<file path="config.mk">
export PLATFORM = asap7
export DESIGN_NAME = hc165_button_scanner_flat
export DESIGN_NICKNAME = d
export VERILOG_FILES = /design/src/rtl/hc165_scan_pkg.sv /design/src/rtl/hc165_button_scanner_if.sv /design/src/rtl/hc165_button_scanner_btn_debounce_repeat.sv /design/src/rtl/hc165_button_scanner.sv /design/src/flat_wrapper.sv
export SDC_FILE = /design/constraint.sdc
export NUM_CORES = 1
export LEC_CHECK = 0
export BUFFER_PORTS_ARGS = -buffer_cell BUFx2_ASAP7_75t_R
export CAP_MARGIN = 20
export CELL_PAD_IN_SITES_DETAIL_PLACEMENT = 1
export CELL_PAD_IN_SITES_GLOBAL_PLACEMENT = 2
export CORE_MARGIN = 1
export CORE_UTILIZATION = 46
export CORNER = BC
export DETAILED_ROUTE_END_ITERATION = 6
export PLACE_DENSITY_LB_ADDON = 0.3
export SYNTH_ARGS = -nofsm -noshare
export SYNTH_HDL_FRONTEND = slang
export SYNTH_SLANG_ARGS = --single-unit
</file>
<file path="constraint.sdc">
# times in ps, capacitances in fF
create_clock -name clk -period 540 [get_ports clk]
set_input_delay 54 -clock clk [delete_from_list [all_inputs] [get_ports clk]]
set_output_delay 54 -clock clk [all_outputs]
set_load 1 [all_outputs]
</file>
<file path="src/rtl/hc165_scan_pkg.sv">
// Shared types and width helpers for the 74HC165 button scanner.
package hc165_scan_pkg;

  // Scan sequencer states: parallel load, then alternating sclk low/high
  // half-periods per bit, then one cycle to apply debounce and repeat.
  typedef enum logic [2:0] {
    IDLE,
    LOAD,
    SHIFT_LO,
    SHIFT_HI,
    UPDATE
  } scan_state_e;

  // Bits needed to hold 0..max_val. Always at least 1 so degenerate
  // parameter choices still produce legal vectors.
  function automatic int cnt_width(input int max_val);
    return (max_val < 1) ? 1 : $clog2(max_val + 1);
  endfunction

  // Scan timer runs 0..period-1.
  function automatic int scan_cnt_w(input int period);
    return cnt_width(period - 1);
  endfunction

  // Debounce counter must be able to reach the threshold value.
  function automatic int db_cnt_w(input int scans);
    return cnt_width(scans);
  endfunction

  // Hold counter must be able to reach the first repeat plus one period.
  function automatic int hold_cnt_w(input int delay, input int rate);
    return cnt_width(delay + rate);
  endfunction

endpackage

</file>
<file path="src/rtl/hc165_button_scanner_if.sv">
// Pin-level bus to the 74HC165 chain: load strobe, shift clock, serial data.
interface hc165_button_scanner_if;
  logic sh_ld_n_o;
  logic sclk_o;
  logic qh_i;

  // Scanner side drives the strobes and reads the chain output.
  modport master (output sh_ld_n_o, output sclk_o, input qh_i);
  // Shift-register chain side.
  modport slave  (input sh_ld_n_o, input sclk_o, output qh_i);
endinterface

</file>
<file path="src/rtl/hc165_button_scanner_btn_debounce_repeat.sv">
// Per-button debounce filter with press pulse and optional hold-to-repeat.
// All state advances only on update_i, i.e. once per completed scan.
module btn_debounce_repeat
  import hc165_scan_pkg::*;
#(
  parameter int DEBOUNCE_SCANS = 4,
  parameter int REPEAT_DELAY   = 500,
  parameter int REPEAT_RATE    = 100
) (
  input  logic clk,
  input  logic rst_n,
  input  logic raw_i,
  input  logic update_i,
  input  logic repeat_en_i,
  output logic stable_o,
  output logic press_o
);

  localparam int DB_W     = db_cnt_w(DEBOUNCE_SCANS);
  localparam int HOLD_W   = hold_cnt_w(REPEAT_DELAY, REPEAT_RATE);
  localparam int HOLD_MAX = REPEAT_DELAY + REPEAT_RATE;

  localparam logic [DB_W-1:0]   DB_LAST     = DB_W'(DEBOUNCE_SCANS - 1);
  localparam logic [HOLD_W-1:0] HOLD_FIRST  = HOLD_W'(REPEAT_DELAY);
  localparam logic [HOLD_W-1:0] HOLD_SECOND = HOLD_W'(HOLD_MAX);

  logic              stable_q, stable_d;
  logic              press_q,  press_d;
  logic [DB_W-1:0]   db_q,     db_d;
  logic [HOLD_W-1:0] hold_q,   hold_d;
  logic [HOLD_W-1:0] hold_inc;

  assign hold_inc = hold_q + 1'b1;

  // Next-state for debounce counter, stable level, hold counter and pulse.
  // NOTE: every variable gets a default before any branch; a path that
  // leaves one unassigned would infer a latch.
  always_comb begin
    stable_d = stable_q;
    db_d     = db_q;
    hold_d   = hold_q;
    press_d  = 1'b0;

    if (update_i) begin
      if (raw_i == stable_q) begin
        db_d = '0;
      end else if (db_q == DB_LAST) begin
        db_d     = '0;
        stable_d = ~stable_q;
        press_d  = ~stable_q;   // only the 0->1 flip is a press event
        hold_d   = '0;
      end else begin
        db_d = db_q + 1'b1;
      end

      // Repeat only while the button stays held through this scan. On the
      // second repeat point the count folds back to the first one, so it
      // never exceeds REPEAT_DELAY+REPEAT_RATE and then pulses every
      // REPEAT_RATE scans indefinitely.
      if (stable_q && stable_d && repeat_en_i) begin
        hold_d = hold_inc;
        if (hold_inc == HOLD_FIRST) begin
          press_d = 1'b1;
        end
        if (hold_inc == HOLD_SECOND) begin
          press_d = 1'b1;
          hold_d  = HOLD_FIRST;
        end
      end else if (!stable_d) begin
        hold_d = '0;
      end
    end
  end

  // Per-button state registers; the pulse register self-clears each cycle.
  // NOTE: sequential state uses non-blocking assignment only, so every
  // register samples pre-edge values regardless of statement order.
  always_ff @(posedge clk or negedge rst_n) begin
    if (!rst_n) begin
      stable_q <= 1'b0;
      press_q  <= 1'b0;
      db_q     <= '0;
      hold_q   <= '0;
    end else begin
      stable_q <= stable_d;
      press_q  <= press_d;
      db_q     <= db_d;
      hold_q   <= hold_d;
    end
  end

  assign stable_o = stable_q;
  assign press_o  = press_q;

endmodule

</file>
<file path="src/rtl/hc165_button_scanner.sv">
// Button scanner for a 74HC165 chain: periodic scan timer, load/shift
// sequencer, serial capture, and one debounce/repeat filter per button.
module hc165_button_scanner
  import hc165_scan_pkg::*;
#(
  parameter int                  NUM_BTNS       = 8,
  parameter int                  CLK_DIV        = 8,
  parameter int                  SCAN_PERIOD    = 10000,
  parameter int                  DEBOUNCE_SCANS = 4,
  parameter int                  REPEAT_DELAY   = 500,
  parameter int                  REPEAT_RATE    = 100,
  parameter logic [NUM_BTNS-1:0] REPEAT_EN      = NUM_BTNS'(8'h03)
) (
  input  logic                    clk,
  input  logic                    rst_n,
  input  logic                    enable_i,
  hc165_button_scanner_if.master  hc_bus,
  output logic [NUM_BTNS-1:0]     btn_state_o,
  output logic [NUM_BTNS-1:0]     btn_press_o,
  output logic                    scan_done_o
);

  localparam int SCAN_W = scan_cnt_w(SCAN_PERIOD);
  localparam int DIV_W  = cnt_width(CLK_DIV - 1);
  localparam int BIT_W  = cnt_width(NUM_BTNS - 1);

  localparam logic [SCAN_W-1:0] SCAN_LAST = SCAN_W'(SCAN_PERIOD - 1);
  localparam logic [DIV_W-1:0]  DIV_LAST  = DIV_W'(CLK_DIV - 1);
  localparam logic [BIT_W-1:0]  BIT_LAST  = BIT_W'(NUM_BTNS - 1);

  scan_state_e         state_q, state_d;
  logic [SCAN_W-1:0]   timer_q;
  logic                req_q, req_d;
  logic [DIV_W-1:0]    div_q, div_d;
  logic [BIT_W-1:0]    bit_q, bit_d;
  logic [NUM_BTNS-1:0] shreg_q, shreg_d;
  logic                sh_ld_n_q, sclk_q, scan_done_q;

  logic timer_wrap;
  logic start_pending;
  logic phase_end;
  logic update;

  assign timer_wrap    = (timer_q == SCAN_LAST);
  // The wrap itself counts as a request so a scan starts on the
  // SCAN_PERIOD boundary rather than one cycle later.
  assign start_pending = req_q | timer_wrap;
  assign phase_end     = (div_q == DIV_LAST);
  assign update        = (state_q == UPDATE);

  // Free-running scan period timer.
  always_ff @(posedge clk or negedge rst_n) begin
    if (!rst_n) begin
      timer_q <= '0;
    end else if (timer_wrap) begin
      timer_q <= '0;
    end else begin
      timer_q <= timer_q + 1'b1;
    end
  end

  // Sequencer next-state: phase timing, bit index, serial capture, request.
  always_comb begin
    state_d = state_q;
    div_d   = div_q;
    bit_d   = bit_q;
    shreg_d = shreg_q;
    // Outside IDLE a wrap latches one request; a second wrap merges into it.
    req_d   = start_pending;

    unique case (state_q)
      IDLE: begin
        div_d = '0;
        bit_d = '0;
        // Consumed when starting, dropped when disabled.
        req_d = 1'b0;
        if (start_pending && enable_i) begin
          state_d = LOAD;
        end
      end

      LOAD: begin
        if (phase_end) begin
          div_d   = '0;
          bit_d   = '0;
          state_d = SHIFT_LO;
        end else begin
          div_d = div_q + 1'b1;
        end
      end

      SHIFT_LO: begin
        if (phase_end) begin
          div_d = '0;
          // First bit out of the chain belongs to the highest button.
          shreg_d[BIT_LAST - bit_q] = hc_bus.qh_i;
          state_d = (bit_q == BIT_LAST) ? UPDATE : SHIFT_HI;
        end else begin
          div_d = div_q + 1'b1;
        end
      end

      SHIFT_HI: begin
        if (phase_end) begin
          div_d   = '0;
          bit_d   = bit_q + 1'b1;
          state_d = SHIFT_LO;
        end else begin
          div_d = div_q + 1'b1;
        end
      end

      UPDATE: begin
        state_d = IDLE;
      end

      default: begin
        state_d = IDLE;
      end
    endcase
  end

  // Sequencer registers and pin strobes. Strobes are registered from the
  // next state so the pins are glitch-free and track state_q exactly.
  always_ff @(posedge clk or negedge rst_n) begin
    if (!rst_n) begin
      state_q     <= IDLE;
      req_q       <= 1'b0;
      div_q       <= '0;
      bit_q       <= '0;
      shreg_q     <= '0;
      sh_ld_n_q   <= 1'b1;
      sclk_q      <= 1'b0;
      scan_done_q <= 1'b0;
    end else begin
      state_q     <= state_d;
      req_q       <= req_d;
      div_q       <= div_d;
      bit_q       <= bit_d;
      shreg_q     <= shreg_d;
      sh_ld_n_q   <= (state_d != LOAD);
      sclk_q      <= (state_d == SHIFT_HI);
      scan_done_q <= update;
    end
  end

  assign hc_bus.sh_ld_n_o = sh_ld_n_q;
  assign hc_bus.sclk_o    = sclk_q;
  assign scan_done_o      = scan_done_q;

  // One debounce/repeat filter per button, all stepped by the UPDATE cycle.
  for (genvar i = 0; i < NUM_BTNS; i++) begin : g_btn
    btn_debounce_repeat #(
      .DEBOUNCE_SCANS (DEBOUNCE_SCANS),
      .REPEAT_DELAY   (REPEAT_DELAY),
      .REPEAT_RATE    (REPEAT_RATE)
    ) u_btn (
      .clk         (clk),
      .rst_n       (rst_n),
      .raw_i       (shreg_q[i]),
      .update_i    (update),
      .repeat_en_i (REPEAT_EN[i]),
      .stable_o    (btn_state_o[i]),
      .press_o     (btn_press_o[i])
    );
  end

endmodule

</file>
<file path="src/flat_wrapper.sv">
// flat-port wrapper written by rule: the top's interface ports become plain ports
module hc165_button_scanner_flat import hc165_scan_pkg::*;
#(
  parameter int                  NUM_BTNS       = 8,
  parameter int                  CLK_DIV        = 8,
  parameter int                  SCAN_PERIOD    = 10000,
  parameter int                  DEBOUNCE_SCANS = 4,
  parameter int                  REPEAT_DELAY   = 500,
  parameter int                  REPEAT_RATE    = 100,
  parameter logic [NUM_BTNS-1:0] REPEAT_EN      = NUM_BTNS'(8'h03)
)
  (clk, rst_n, enable_i, btn_state_o, btn_press_o, scan_done_o, hc_bus_sh_ld_n_o, hc_bus_sclk_o, hc_bus_qh_i);
  hc165_button_scanner_if hc_bus_i ();
  input  logic clk;
  input  logic rst_n;
  input  logic enable_i;
  output logic [NUM_BTNS-1:0] btn_state_o;
  output logic [NUM_BTNS-1:0] btn_press_o;
  output logic scan_done_o;
  output wire logic [$bits(hc_bus_i.sh_ld_n_o)-1:0] hc_bus_sh_ld_n_o;
  output wire logic [$bits(hc_bus_i.sclk_o)-1:0] hc_bus_sclk_o;
  input wire logic [$bits(hc_bus_i.qh_i)-1:0] hc_bus_qh_i;
  assign hc_bus_sh_ld_n_o = hc_bus_i.sh_ld_n_o;
  assign hc_bus_sclk_o = hc_bus_i.sclk_o;
  assign hc_bus_i.qh_i = hc_bus_qh_i;
  hc165_button_scanner #(.NUM_BTNS(NUM_BTNS), .CLK_DIV(CLK_DIV), .SCAN_PERIOD(SCAN_PERIOD), .DEBOUNCE_SCANS(DEBOUNCE_SCANS), .REPEAT_DELAY(REPEAT_DELAY), .REPEAT_RATE(REPEAT_RATE), .REPEAT_EN(REPEAT_EN)) u_core (.clk(clk), .rst_n(rst_n), .enable_i(enable_i), .hc_bus(hc_bus_i), .btn_state_o(btn_state_o), .btn_press_o(btn_press_o), .scan_done_o(scan_done_o));
endmodule
</file>
==> tab_implementation.tex, run 1 <==
\begin{tabular}{lr}
\hline
Metric & Value \\
\hline
\multicolumn{2}{l}{\textbf{Outcome}} \\
\quad Status & complete, no violations \\
\multicolumn{2}{l}{\textbf{Power}} \\
\quad P per Cell Area & 3900 nW/um\^{}2 \\
\quad Clock share of power & between 40\% and 50\% \\
\quad Relative contribution of combinational cells to total power & about 4.7\% \\
\quad Net switching power figure & 110 uW \\
\quad Worst vdd ir & 1.26 mV \\
\quad Static Leak & between 30 and 40 nW \\
\quad Flop pwr share & 46.0\% \\
\quad Cell-internal power & between 200 and 250 uW \\
\quad Sw Ratio & $\sim$34\% \\
\multicolumn{2}{l}{\textbf{Finish}} \\
\quad Fraction of layout instances using a drive strength above 1 & about a fifth \\
\quad Number of diodes & 0 \\
\quad Commonest cells after routing, fill and taps aside & DFFASRHQNx1\_ASAP7\_75t\_R, TIEHIx1\_ASAP7\_75t\_R, INVx1\_ASAP7\_75t\_R \\
\quad Fillers & $\sim$1100 \\
\quad Nets & 620 \\
\quad Layout-stage area growth over the synthesis result & 11.0\% \\
\multicolumn{2}{l}{\textbf{Floorplanning}} \\
\quad Die Height & between 10 and 15 um \\
\quad Die Footprint & $\sim$220 um\^{}2 \\
\quad Effective utilization at floorplan & 47.3\% \\
\quad Area of the core & about 160 um\^{}2 \\
\quad Die boundary width & 14.7 um \\
\quad I/O pin count & 23 \\
\quad Row cnt & 46 \\
\multicolumn{2}{l}{\textbf{Worst setup path}} \\
\quad Slack of the worst reg-to-reg path & about 200 ps \\
\quad Critical Path RT & a little under 600 ps \\
\quad Origin of the critical flop-to-flop path & u\_core.state\_q[0] \\
\quad Cell-by-cell listing of the critical path & INVx1, OR3x1, BUFx3, INVx1, BUFx3, OA211x2, AO21x1 \\
\quad Reg2Reg Capture Point & u\_core.g\_btn[1].u\_btn.hold\_q[8] \\
\quad Largest stage delay on the critical path & 65 ps \\
\quad Number of cell instances on the worst register-to-register path & 7 \\
\quad Cell type of the slowest stage on the worst timing path & DFFASRHQNx1\_ASAP7\_75t\_R \\
\quad Worst Setup SP & u\_core.state\_q[0] \\
\quad Critical path fanouts, max & 54 \\
\quad Signal arrival time at the worst endpoint & 381 ps \\
\quad Kind of end point of the critical path & flip-flop \\
\quad Startpoint type of the worst setup path & flip-flop \\
\quad Critical setup path kind & reg -> reg \\
\quad Setup crit end & u\_core.g\_btn[1].u\_btn.hold\_q[8] \\
\multicolumn{2}{l}{\textbf{Route}} \\
\quad Detail-routed via count per cell & 6.79 \\
\quad Violation count after the first detailed-route iteration & 176 \\
\quad Number of vias after detailed routing & 4838 \\
\quad Per-cell routed wire length & 1.84 um \\
\quad Post-detailed-route DRC marker count & 0 \\
\quad First-pass detailed-route iteration total & 4 \\
\quad Final Routed Wirelength & 1.31 mm \\
\quad ANT nets after route & 0 \\
\multicolumn{2}{l}{\textbf{CTS}} \\
\quad CTS clock-pin slew for the worst setup and hold paths & approximately 21 ps \\
\quad Hold\_buf cts & 0 \\
\quad Worst-Skew Late Latency & 50 ps \\
\quad CTS root buffer & BUFx4\_ASAP7\_75t\_R \\
\quad Clock tree from TritonCTS & built \\
\quad Post-CTS Setup Repair Bufs & 0 \\
\quad H-tree level count & 3 \\
\quad Count of instances resized after the clock tree is built & 0 \\
\quad Clock Sink Count & 95 \\
\quad TritonCTS buffer count & 9 \\
\quad Maximum clock insertion buffer count & 2 \\
\multicolumn{2}{l}{\textbf{Global route}} \\
\quad Total GRT Usage & under 10\% \\
\quad Pin count of the biggest net entering global routing & approximately 60 \\
\quad Grt ovf & 0 \\
\quad Vias in the first global route & 4778 \\
\quad Wire length of the first global-routing pass & 2.21 mm \\
\multicolumn{2}{l}{\textbf{Timing}} \\
\quad Setup repair after global routing missed its margin & no \\
\quad Shortest period the worst path allows & 335 ps \\
\quad Max Freq & 2990 MHz \\
\quad Final worst clock skew & between 3 and 4 ps \\
\quad Relative slew slack & 36.8\% \\
\quad Setup\_tns & 0 ps \\
\quad Setup violations, final & 0 \\
\quad Hold Fails Final Rpt & 0 \\
\quad Max-slew violation count & 0 \\
\quad Worst-margin pin slew & 202 ps \\
\quad Post-route setup slack & approximately 200 ps \\
\quad Ratio of final minimum period to clock period & 62.0\% \\
\multicolumn{2}{l}{\textbf{Placement}} \\
\quad Placer congestion estimate & 0.558 \\
\quad Half-perimeter wire length after detailed placement & roughly 930 um \\
\quad Port Buffers & 22 \\
\quad Setup slack after placement & 213 ps \\
\multicolumn{2}{l}{\textbf{Synthesis}} \\
\quad Cell types occupying the most area after synthesis & DFFASRHQNx1\_ASAP7\_75t\_R, AO21x1\_ASAP7\_75t\_R, OA21x2\_ASAP7\_75t\_R, INVx1\_ASAP7\_75t\_R, OR3x1\_ASAP7\_75t\_R \\
\quad Number of synthesis warnings & 1 \\
\quad Seq/Total Area, Yosys & between 40\% and 50\% \\
\quad Flip-flop and latch count after synthesis & 95 \\
\quad Yosys top cell by area & DFFASRHQNx1\_ASAP7\_75t\_R \\
\quad Area fraction of the dominant cell type after synthesis & 48.6\% \\
\quad Post-synthesis instance area & 74.2 um\^{}2 \\
\quad Syn Area/Cell & 0.143 um\^{}2 \\
\quad Number of cells produced by synthesis & 519 \\
\quad Yosys cell types & 33 \\
\multicolumn{2}{l}{\textbf{Job}} \\
\quad Number of max-cap violations & 0 \\
\multicolumn{2}{l}{\textbf{Worst hold path}} \\
\quad Worst hold path class & in -> reg \\
\hline
\end{tabular}
synthesized netlist by cell type (all sizes together):
master,n
AO221,3
OA22,2
AND4,12
AOI21,5
NOR2,24
OR3,29
AO32,2
OA21,36
XNOR2,8
AOI211,1
NOR3,5
AO222,1
AND2,15
OR5,4
BUF,33
DFFASRHQN,95
INV,83
XOR2,13
OA31,1
AND5,9
OAI21,17
TIEHI,1
NAND2,21
OR2,8
OAI22,5
AO22,1
AO21,43
OR4,20
OA211,4
AND3,17
AO31,1
final cells by class:
class | count | area (um^2) | area share [%]
sequential | 95 | 36.0 | 43.8
multi-input combinational | 307 | 32.0 | 38.9
tie | 95 | 4.16 | 5.05
inverter | 83 | 3.63 | 4.41
tap | 92 | 2.68 | 3.26
timing repair buffer | 25 | 1.87 | 2.27
clock buffer | 11 | 1.22 | 1.49
clock inverter | 5 | 0.685 | 0.833
worst max-delay path: cells and delay by family (launching register included):
| family | cells | cell delay (ps) |
|---|---|---|
| AND/OR/NAND/NOR | 1 | 18 |
| buffers and inverters | 4 | 171 |
| flip-flops | 1 | 65 |
| AO/OA/AOI/OAI | 2 | 58 |
worst min path at each step:
stage	from	end	depth (start not counted)
2_1_floorplan	rst_n	u_core.hc_bus.sh_ld_n_o	0
3_3_place_gp	u_core.req_q	u_core.req_q	1
3_5_place_dp	u_core.req_q	u_core.req_q	1
4_1_cts	hc_bus_qh_i	u_core.shreg_q[7]	2
5_1_grt	hc_bus_qh_i	u_core.shreg_q[7]	2
6_report	hc_bus_qh_i	u_core.shreg_q[7]	2
sequential cells by signal, indices dropped and copies added, names as in the netlist:
| signal | count |
|---|---|
| u_core.hc_bus.sclk_o | 1 |
| u_core.g_btn.u_btn.hold_q | 20 |
| u_core.req_q | 1 |
| u_core.hc_bus.sh_ld_n_o | 1 |
| u_core.bit_q | 3 |
| u_core.g_btn.u_btn.db_q | 24 |
| u_core.state_q | 3 |
| u_core.scan_done_o | 1 |
| u_core.g_btn.u_btn.press_o | 8 |
| u_core.shreg_q | 8 |
| u_core.g_btn.u_btn.stable_o | 8 |
| u_core.div_q | 3 |
| u_core.timer_q | 14 |
power by group through the flow:
stage	Combinational (mW)	Clock, mW	Sequential (mW)
global route	0.0166	0.169	0.148
finish	0.0151	0.158	0.148
floorplan	0.00850	0	0.153
global placement	0.0149	0	0.153
detailed placement	0.0150	0	0.153
CTS	0.0150	0.161	0.148
cell families (layout without fill, tap and decap cells):
family	after synthesis	in the layout	synth area share [%]
DFF	95	95	48.6
AOI/OAI and AO/OA	122	122	17.7
xor gates and xnor gates	21	21	4.54
buffers and inverters	116	124	8.20
and+or+nand+nor	164	164	21.0
other	1	95	0.0590
metrics by stage:
step | cells | instance area [um^2] | total power, mW | util [%] | hold slack, ps
after floorplan | 613 | 78.3 | 0.161 | - | 28.2
after global placement | 697 | 80.4 | 0.168 | 51.2 | 41.4
after detailed placement | 697 | 80.4 | 0.168 | 51.2 | 41.8
after CTS | 713 | 82.3 | 0.324 | 52.4 | 19.8
after global routing | 713 | 82.3 | 0.333 | 52.4 | 18.4
final | 713 | 82.3 | 0.321 | 52.4 | 22.1
layer usage:
layer / track usage [%] / wire length, um
M2: 17.5 / 508
M3: 16.7 / 701
M4: 1.53 / 69
M5: 2.42 / 31
M6: 0 / 0
M7: 0 / 0
Power figures use the tool's default switching activity.
==> run 2: changes to the inputs <==
--- a/config.mk
+++ b/config.mk
@@ -10,7 +10,7 @@
 export CELL_PAD_IN_SITES_DETAIL_PLACEMENT = 1
 export CELL_PAD_IN_SITES_GLOBAL_PLACEMENT = 2
 export CORE_MARGIN = 1
-export CORE_UTILIZATION = 46
+export CORE_UTILIZATION = 43
 export CORNER = BC
 export DETAILED_ROUTE_END_ITERATION = 6
 export PLACE_DENSITY_LB_ADDON = 0.3
==> constraint.sdc (replaced) <==
# times in ps, capacitances in fF
create_clock -name clk -period 350 [get_ports clk]
set_input_delay 35 -clock clk [delete_from_list [all_inputs] [get_ports clk]]
set_output_delay 35 -clock clk [all_outputs]
set_load 1 [all_outputs]
==> run 2 against run 1 <==
  * Wire length grew 1.8%
  * Sequential cell count is the same
  * Clock power grew 58%
  * Worst hold slack lost 21 ps
  * Global-route usage shrank 0.42 points
  * Setup slack lost 110 ps
  * Register-to-register slack lost 110 ps
  * Critical path depth shrank 1
  * Combinational power grew 57%
  * Cell area grew 0.11%
  * Sequential power grew 54%
  * Critical endpoint is now u_core.g_btn[1].u_btn.hold_q[3]
  * Largest cell class unchanged
==> tab_implementation.tex, run 2 (synthesized netlist as in run 1, its figures left out) <==
\begin{tabular}{lr}
\hline
Metric & Value \\
\hline
\multicolumn{2}{l}{\textbf{Route}} \\
\quad ANT nets after route & 0 (unchanged) \\
\quad Violation count after the first detailed-route iteration & 138 (-22\%) \\
\quad Detail-routed via count per cell & 6.78 (-0.15\%) \\
\quad Number of vias after detailed routing & 4858 (+0.41\%) \\
\quad First-pass detailed-route iteration total & 4 (unchanged) \\
\quad Per-cell routed wire length & 1.86 um (+1.2\%) \\
\quad Final Routed Wirelength & 1.33 mm (+1.8\%) \\
\quad Post-detailed-route DRC marker count & 0 (unchanged) \\
\multicolumn{2}{l}{\textbf{Worst setup path}} \\
\quad Cell type of the slowest stage on the worst timing path & DFFASRHQNx1\_ASAP7\_75t\_R \\
\quad Total buffers and inverters traversed by the critical path & 2 (-2) \\
\quad Critical path fanouts, max & 53 (-1.9\%) \\
\quad Kind of end point of the critical path & flip-flop \\
\quad Critical setup path kind & reg -> reg \\
\quad Startpoint type of the worst setup path & flip-flop \\
\quad Signal arrival time at the worst endpoint & 291 ps (-90 ps) \\
\quad Cell-by-cell listing of the critical path & INVx1, OR3x1, BUFx3, OR2x2, OR4x1, OAI21x1 \\
\quad Gate family responsible for the most delay along the worst path & simple AND/OR/NAND/NOR gates \\
\quad Worst Setup SP & u\_core.state\_q[0] \\
\quad Origin of the critical flop-to-flop path & u\_core.state\_q[0] \\
\quad Critical Path RT & 385 ps (-201 ps) \\
\quad Largest stage delay on the critical path & 65 ps (about the same) \\
\multicolumn{2}{l}{\textbf{Floorplanning}} \\
\quad I/O pin count & 23 (unchanged) \\
\quad Area of the core & 169 um\^{}2 (+7.9\%) \\
\quad Die boundary width & 15.1 um (+3.0\%) \\
\quad Die Footprint & 229 um\^{}2 (+6.0\%) \\
\quad Effective utilization at floorplan & 43.8\% (-3.5 points) \\
\quad Row cnt & 48 (+4.3\%) \\
\quad Die Height & 15.1 um (+3.0\%) \\
\multicolumn{2}{l}{\textbf{Timing}} \\
\quad Max Freq & 3910 MHz (+31\%) \\
\quad Setup violations, final & 0 (unchanged) \\
\quad Setup\_tns & 0 ps (unchanged) \\
\quad Worst-margin pin slew & 123 ps (-78.8 ps) \\
\quad Hold Worst Slack & 1.24 ps (-20.9 ps) \\
\quad Shortest period the worst path allows & 256 ps (-78.7 ps) \\
\quad Hold Fails Final Rpt & 0 (unchanged) \\
\quad Max-slew violation count & 0 (unchanged) \\
\quad Setup repair after global routing missed its margin & no \\
\quad Ratio of final minimum period to clock period & 73.1\% (+11 points) \\
\quad Relative slew slack & 61.5\% (+25 points) \\
\quad Post-route setup slack & 94.0 ps (-111 ps) \\
\quad Final worst clock skew & 3.95 ps (+0.329 ps) \\
\multicolumn{2}{l}{\textbf{CTS}} \\
\quad CTS clock-pin slew for the worst setup and hold paths & 21 ps (about the same) \\
\quad Clock tree from TritonCTS & built \\
\quad Hold\_buf cts & 0 (unchanged) \\
\quad H-tree level count & 3 (unchanged) \\
\quad Clock Sink Count & 95 (unchanged) \\
\quad Count of instances resized after the clock tree is built & 0 (unchanged) \\
\quad CTS root buffer & BUFx4\_ASAP7\_75t\_R \\
\quad TritonCTS buffer count & 9 (unchanged) \\
\quad Maximum clock insertion buffer count & 2 (unchanged) \\
\quad Post-CTS Setup Repair Bufs & 0 (unchanged) \\
\quad Worst-Skew Late Latency & 49 ps (about the same) \\
\multicolumn{2}{l}{\textbf{Finish}} \\
\quad Number of diodes & 0 (unchanged) \\
\quad Layout-stage area growth over the synthesis result & 11.1\% \\
\quad Nets & 620 (unchanged) \\
\quad Fillers & 1122 (+3.3\%) \\
\quad Commonest cells after routing, fill and taps aside & DFFASRHQNx1\_ASAP7\_75t\_R, TIEHIx1\_ASAP7\_75t\_R, INVx1\_ASAP7\_75t\_R \\
\quad Post-Layout Inst Area & 82.4 um\^{}2 (+0.11\%) \\
\quad Registers with the most flip-flops & u\_core.g\_btn.u\_btn.db\_q x24, u\_core.g\_btn.u\_btn.hold\_q x20, u\_core.timer\_q x14 \\
\quad Fraction of layout instances using a drive strength above 1 & 21.1\% (unchanged) \\
\quad Largest register FFs & 24 (unchanged) \\
\quad Register with the most flip-flops & u\_core.g\_btn.u\_btn.db\_q \\
\multicolumn{2}{l}{\textbf{Global route}} \\
\quad Vias in the first global route & 4709 (-1.4\%) \\
\quad Total GRT Usage & 7.42\% (-0.42 points) \\
\quad Pin count of the biggest net entering global routing & 62 (+1.6\%) \\
\quad Wire length of the first global-routing pass & 2.22 mm (+0.32\%) \\
\quad Grt ovf & 0 (unchanged) \\
\multicolumn{2}{l}{\textbf{Placement}} \\
\quad Setup slack after placement & 98.7 ps (-115 ps) \\
\quad Port Buffers & 22 (unchanged) \\
\quad Placed Area & 80.6 um\^{}2 (+0.29\%) \\
\quad Half-perimeter wire length after detailed placement & 941 um (+0.86\%) \\
\quad Placer congestion estimate & 0.559 (+0.13\%) \\
\multicolumn{2}{l}{\textbf{Power}} \\
\quad Worst vdd ir & 1.85 mV (+47\%) \\
\quad Post-route total power & 501 uW (+56\%) \\
\quad Static Leak & 38.1 nW (+0.59\%) \\
\quad P per Cell Area & 6080 nW/um\^{}2 (+56\%) \\
\multicolumn{2}{l}{\textbf{Job}} \\
\quad Number of max-cap violations & 0 (unchanged) \\
\multicolumn{2}{l}{\textbf{Worst hold path}} \\
\quad Worst hold path class & in -> async \\
\multicolumn{2}{l}{\textbf{Outcome}} \\
\quad Status & complete, no violations \\
\hline
\end{tabular}
[run 2: cell types whose count changed in the layout (fill, tap and decap cells not counted)]
cell                      delta
INVx3_ASAP7_75t_R            -1
BUFx8_ASAP7_75t_R            +1
CKINVDCx5p33_ASAP7_75t_R     -1
BUFx6f_ASAP7_75t_R           +2
BUFx3_ASAP7_75t_R            -2
BUFx2_ASAP7_75t_R            +1
[run 2: path summary, 6_finish.rpt]
path / end / slack [ps] / cells after the start
worst max-delay path: u_core.g_btn[1].u_btn.hold_q[3] / 94 / 6
worst min-delay path: u_core.hc_bus.sclk_o / 1 / 1
worst max register to register: u_core.g_btn[1].u_btn.hold_q[3] / 94 / 6
worst min register to register: u_core.req_q / 42 / 1
max in group asynchronous: u_core.g_btn[0].u_btn.hold_q[9] / 267 / 2
min in group clk: u_core.shreg_q[7] / 4 / 2
[run 2: per-layer routing]
| metal | GRT usage [%] | routed length, um |
|---|---|---|
| M7 | 0 | 0 |
| M6 | 0 | 0 |
| M5 | 2.36 | 30 |
| M4 | 1.30 | 69 |
| M3 | 15.8 | 710 |
| M2 | 16.5 | 524 |
[run 2: final cells by class]
class                      instances  area, um^2  area share [%]
clock buffer                      13        1.47            1.79
timing repair buffer              25        1.98            2.41
sequential                        95        36.0            43.7
clock inverter                     3       0.292           0.354
tap                               96        2.80            3.40
multi-input combinational        307        32.0            38.9
inverter                          83        3.63            4.41
tie                               95        4.16            5.04
[run 2: where the power goes]
group	total [mW]	internal [mW]	switching, mW
combinational	0.0237	0.00300	0.0206
clock	0.249	0.107	0.142
sequential	0.228	0.228	0.000478
[run 2: per-stage QoR]
stage,std cells,utilization [%]
floorplan,613,-
global placement,701,47.6
detailed placement,701,47.6
CTS,717,48.6
global route,717,48.6
finish,717,48.6
==> run 3: changes to the inputs <==
--- a/config.mk
+++ b/config.mk
@@ -5,12 +5,13 @@
 export SDC_FILE = /design/constraint.sdc
 export NUM_CORES = 1
 export LEC_CHECK = 0
+export ABC_AREA = 1
 export BUFFER_PORTS_ARGS = -buffer_cell BUFx2_ASAP7_75t_R
 export CAP_MARGIN = 20
 export CELL_PAD_IN_SITES_DETAIL_PLACEMENT = 1
 export CELL_PAD_IN_SITES_GLOBAL_PLACEMENT = 2
 export CORE_MARGIN = 1
-export CORE_UTILIZATION = 43
+export CORE_UTILIZATION = 39
 export CORNER = BC
 export DETAILED_ROUTE_END_ITERATION = 6
 export PLACE_DENSITY_LB_ADDON = 0.3
==> constraint.sdc (replaced) <==
# times in ps, capacitances in fF
create_clock -name clk -period 220 [get_ports clk]
set_input_delay 22 -clock clk [delete_from_list [all_inputs] [get_ports clk]]
set_output_delay 22 -clock clk [all_outputs]
set_load 1 [all_outputs]
==> run 3 against run 2 <==
  * Global-route usage down 0.97 points
  * Sequential power up 58%
  * Total power up 61%
  * Die area up 12%
  * Combinational power up 66%
  * Non-clock buffer count up 14
  * Sequential cell count unchanged
  * Count of clock-buffer cells in the layout up 1
  * Wire length down 1.5%
==> tab_implementation.tex, run 3 <==
\begin{tabular}{lr}
\hline
Metric & Value \\
\hline
\multicolumn{2}{l}{\textbf{Power}} \\
\quad Relative contribution of combinational cells to total power & 4.9\% (+0.2 points) \\
\quad Worst vdd ir & 3.11 mV (+68\%) \\
\quad Net switching power figure & 247 uW (+52\%) \\
\quad Static Leak & 41.7 nW (+9.3\%) \\
\quad Cell-internal power & 557 uW (+65\%) \\
\quad Flop pwr share & 44.9\% (-0.6 points) \\
\quad Sw Ratio & 30.7\% (-1.8 points) \\
\quad P per Cell Area & 9220 nW/um\^{}2 (+52\%) \\
\quad Clock share of power & 50.2\% (+0.5 points) \\
\multicolumn{2}{l}{\textbf{Synthesis}} \\
\quad Post-synthesis instance area & 76.9 um\^{}2 (+3.6\%) \\
\quad Simple-gate share of the synthesized area & 23.7\% (+2.8 points) \\
\quad Number of synthesis warnings & 1 (unchanged) \\
\quad Library cell with the highest instance count after synthesis & DFFASRHQNx1\_ASAP7\_75t\_R \\
\quad Cell types occupying the most area after synthesis & DFFASRHQNx1\_ASAP7\_75t\_R, NOR2x1\_ASAP7\_75t\_R, INVx1\_ASAP7\_75t\_R, AOI21x1\_ASAP7\_75t\_R, NAND2x1\_ASAP7\_75t\_R \\
\quad Area fraction in compound gates after synthesis & 15.5\% (-2.2 points) \\
\quad Post-synthesis xor/xnor area fraction & 5.86\% (+1.3 points) \\
\quad Flip-flop and latch count after synthesis & 95 (unchanged) \\
\quad Seq/Total Area, Yosys & 46.9\% (-1.7 points) \\
\quad Asr flop ratio synth & 100\% (unchanged) \\
\quad Post-synthesis adder-cell area fraction & 0\% (unchanged) \\
\quad Number of cells produced by synthesis & 541 (+4.2\%) \\
\quad Syn Area/Cell & 0.142 um\^{}2 (-0.58\%) \\
\quad Yosys top cell by area & DFFASRHQNx1\_ASAP7\_75t\_R \\
\quad Area fraction of the dominant cell type after synthesis & 46.9\% (-1.7 points) \\
\quad Dominant synthesized flop cell & DFFASRHQNx1\_ASAP7\_75t\_R \\
\quad Synth cell count leaders & DFFASRHQNx1\_ASAP7\_75t\_R, INVx1\_ASAP7\_75t\_R, NOR2x1\_ASAP7\_75t\_R, NAND2x1\_ASAP7\_75t\_R, OA21x2\_ASAP7\_75t\_R \\
\quad Yosys cell types & 33 (unchanged) \\
\quad Largest family of logic cells by synthesized area & simple AND/OR/NAND/NOR gates \\
\multicolumn{2}{l}{\textbf{Floorplanning}} \\
\quad Die Footprint & 257 um\^{}2 (+12\%) \\
\quad Area of the core & 193 um\^{}2 (+14\%) \\
\quad Die boundary width & 16.0 um (+6.0\%) \\
\quad I/O pin count & 23 (unchanged) \\
\quad Row cnt & 51 (+6.3\%) \\
\quad Die Height & 16.0 um (+6.0\%) \\
\quad Effective utilization at floorplan & 39.9\% (-3.9 points) \\
\multicolumn{2}{l}{\textbf{Timing}} \\
\quad Relative slew slack & 67.4\% (+5.9 points) \\
\quad Setup repair after global routing missed its margin & no \\
\quad Post-route setup slack & 7.63 ps (-86.4 ps) \\
\quad Setup\_tns & 0 ps (unchanged) \\
\quad Max-slew violation count & 0 (unchanged) \\
\quad Max Freq & 4710 MHz (+21\%) \\
\quad Worst-margin pin slew & 104 ps (-18.9 ps) \\
\quad Ratio of final minimum period to clock period & 96.5\% (+23 points) \\
\quad Hold Fails Final Rpt & 0 (unchanged) \\
\quad Setup violations, final & 0 (unchanged) \\
\quad Final worst clock skew & 3.61 ps (-0.340 ps) \\
\quad Shortest period the worst path allows & 212 ps (-43.6 ps) \\
\multicolumn{2}{l}{\textbf{Job}} \\
\quad Number of max-cap violations & 0 (unchanged) \\
\multicolumn{2}{l}{\textbf{Route}} \\
\quad Violation count after the first detailed-route iteration & 102 (-26\%) \\
\quad Final Routed Wirelength & 1.31 mm (-1.5\%) \\
\quad Number of vias after detailed routing & 4706 (-3.1\%) \\
\quad ANT nets after route & 0 (unchanged) \\
\quad Detail-routed via count per cell & 6.12 (-9.7\%) \\
\quad Post-detailed-route DRC marker count & 0 (unchanged) \\
\quad First-pass detailed-route iteration total & 3 (-1) \\
\quad Per-cell routed wire length & 1.71 um (-8.2\%) \\
\multicolumn{2}{l}{\textbf{Placement}} \\
\quad Placed Area & 85.0 um\^{}2 (+5.4\%) \\
\quad Port Buffers & 22 (unchanged) \\
\quad Placer congestion estimate & 0.565 (+1.1\%) \\
\quad Setup slack after placement & 12.6 ps (-86.2 ps) \\
\quad Half-perimeter wire length after detailed placement & 1.01 mm (+7.2\%) \\
\multicolumn{2}{l}{\textbf{Worst hold path}} \\
\quad Worst hold path class & in -> reg \\
\quad Startpoint of the worst hold path & enable\_i \\
\multicolumn{2}{l}{\textbf{Worst setup path}} \\
\quad Critical setup path kind & reg -> reg \\
\quad Kind of end point of the critical path & flip-flop \\
\quad Critical path fanouts, max & 19 (-64\%) \\
\quad Origin of the critical flop-to-flop path & u\_core.state\_q[0] \\
\quad Most used cell, CP & NOR2x1\_ASAP7\_75t\_R \\
\quad Cell-by-cell listing of the critical path & NAND2x1, NOR2x1, INVx2, NOR2x1, INVx2, NOR2x1, AO21x2 \\
\quad Worst Setup SP & u\_core.state\_q[0] \\
\quad Signal arrival time at the worst endpoint & 257 ps (-33 ps) \\
\quad Cell type of the slowest stage on the worst timing path & DFFASRHQNx1\_ASAP7\_75t\_R \\
\quad Startpoint type of the worst setup path & flip-flop \\
\quad Largest stage delay on the critical path & 52 ps (-12 ps) \\
\quad Critical Path RT & 265 ps (-120 ps) \\
\multicolumn{2}{l}{\textbf{CTS}} \\
\quad CTS root buffer & BUFx4\_ASAP7\_75t\_R \\
\quad Clock tree from TritonCTS & built \\
\quad Clock Sink Count & 95 (unchanged) \\
\quad H-tree level count & 3 (unchanged) \\
\quad Post-CTS Setup Repair Bufs & 0 (unchanged) \\
\quad TritonCTS buffer count & 9 (unchanged) \\
\quad CTS clock-pin slew for the worst setup and hold paths & 20 ps (about the same) \\
\quad Worst-Skew Late Latency & 49 ps (about the same) \\
\quad Maximum clock insertion buffer count & 2 (unchanged) \\
\quad Count of instances resized after the clock tree is built & 0 (unchanged) \\
\multicolumn{2}{l}{\textbf{Finish}} \\
\quad Register with the most flip-flops & u\_core.g\_btn.u\_btn.db\_q \\
\quad Commonest cells after routing, fill and taps aside & DFFASRHQNx1\_ASAP7\_75t\_R, TIEHIx1\_ASAP7\_75t\_R, INVx1\_ASAP7\_75t\_R \\
\quad Fraction of layout instances using a drive strength above 1 & 22.9\% (+1.8 points) \\
\quad Nets & 666 (+7.4\%) \\
\quad Layout-stage area growth over the synthesis result & 13.4\% \\
\quad Post-Layout Inst Area & 87.2 um\^{}2 (+5.9\%) \\
\quad Largest register FFs & 24 (unchanged) \\
\quad Registers with the most flip-flops & u\_core.g\_btn.u\_btn.db\_q x24, u\_core.g\_btn.u\_btn.hold\_q x20, u\_core.timer\_q x14 \\
\quad Number of diodes & 0 (unchanged) \\
\multicolumn{2}{l}{\textbf{Global route}} \\
\quad Total GRT Usage & 6.45\% (-0.97 points) \\
\quad Pin count of the biggest net entering global routing & 30 (-52\%) \\
\quad Wire length of the first global-routing pass & 2.20 mm (-0.86\%) \\
\quad Vias in the first global route & 4723 (+0.30\%) \\
\quad Grt ovf & 0 (unchanged) \\
\multicolumn{2}{l}{\textbf{Outcome}} \\
\quad Status & complete, no violations \\
\hline
\end{tabular}
run 3: cell types whose count changed after synthesis, moves of 6 or more:
cell / before / now
AND5x1_ASAP7_75t_R: 9 / 1
OR2x2_ASAP7_75t_R: 8 / 2
OR3x1_ASAP7_75t_R: 29 / 0
AOI21x1_ASAP7_75t_R: 5 / 32
XOR2x2_ASAP7_75t_R: 13 / 19
NAND2x1_ASAP7_75t_R: 21 / 41
INVx1_ASAP7_75t_R: 83 / 93
OR4x1_ASAP7_75t_R: 20 / 6
AO21x1_ASAP7_75t_R: 42 / 16
AND4x1_ASAP7_75t_R: 12 / 3
BUFx2_ASAP7_75t_R: 30 / 20
NOR2x1_ASAP7_75t_R: 24 / 71
NAND3x1_ASAP7_75t_R: 0 / 12
run 3: worst paths after layout:
check                      cells after the start  slack, ps                              end
max                                            7          8  u_core.g_btn[1].u_btn.hold_q[9]
min                                            5          6          u_core.hc_bus.sh_ld_n_o
max reg2reg                                    7          8  u_core.g_btn[1].u_btn.hold_q[9]
min reg2reg                                    0         36                u_core.timer_q[0]
max in group asynchronous                      4        147    u_core.g_btn[3].u_btn.press_o
min in group asynchronous                      3         10                u_core.shreg_q[6]
run 3: final cells by class:
class                           instances  area [um^2]
Multi-Input combinational cell        324         34.6
Inverter                               98         4.45
Clock inverter                          2        0.146
Tap cell                              102         2.97
Timing Repair Buffer                   39         3.13
Clock buffer                           14         1.69
Tie cell                               95         4.16
Sequential cell                        95         36.0
Fill cell                            1243          105
run 3: routing by layer:
layer / routed length (um) / vias up / global-route usage, %
M1: - / 1835 / -
M2: 540 / 2724 / 14.3
M3: 695 / 119 / 13.8
M4: 47 / 28 / 1.24
M5: 30 / 0 / 1.98
M6: 0 / 0 / 0
M7: 0 / - / 0
run 3: kinds of logic (layout without fill, tap and decap cells):
logic type,after synthesis,count (layout)
flip-flops,95,95
AND/OR/NAND/NOR,186,186
XOR/XNOR,28,28
AO/OA/AOI/OAI,110,110
buffers and inverters,121,153
other,1,95
run 3: stage by stage:
| step | hold slack [ps] | power [mW] | cells | utilization [%] |
|---|---|---|---|---|
| 2_1_floorplan | -3.79 | 0.392 | 635 | - |
| 3_3_place_gp | 36.6 | 0.410 | 748 | 44.1 |
| 3_5_place_dp | 37.6 | 0.410 | 748 | 44.1 |
| 4_1_cts | 3.64 | 0.812 | 769 | 45.3 |
| 5_1_grt | 4.29 | 0.832 | 769 | 45.3 |
| 6_report | 5.60 | 0.804 | 769 | 45.3 |
run 3: timing repair:
item | 4_1_cts | 5_1_grt
endpoints found under the hold margin | 29 | 0
endpoints found under the setup margin | 0 | 0
hold buffers | 5 | 0
run 3: power groups by stage:
stage | sequential, mW | combinational (mW) | clock (mW)
global route | 0.361 | 0.0428 | 0.429
CTS | 0.361 | 0.0393 | 0.411
finish | 0.361 | 0.0394 | 0.403
detailed placement | 0.373 | 0.0372 | 0
floorplan | 0.373 | 0.0187 | 0
global placement | 0.373 | 0.0369 | 0
run 3: worst max-delay path: cells and delay by family (launching register included):
kind            cells  cell delay, ps
compound gates      1              19
buf+inv             2              53
flops               1              52
simple gates        4              76
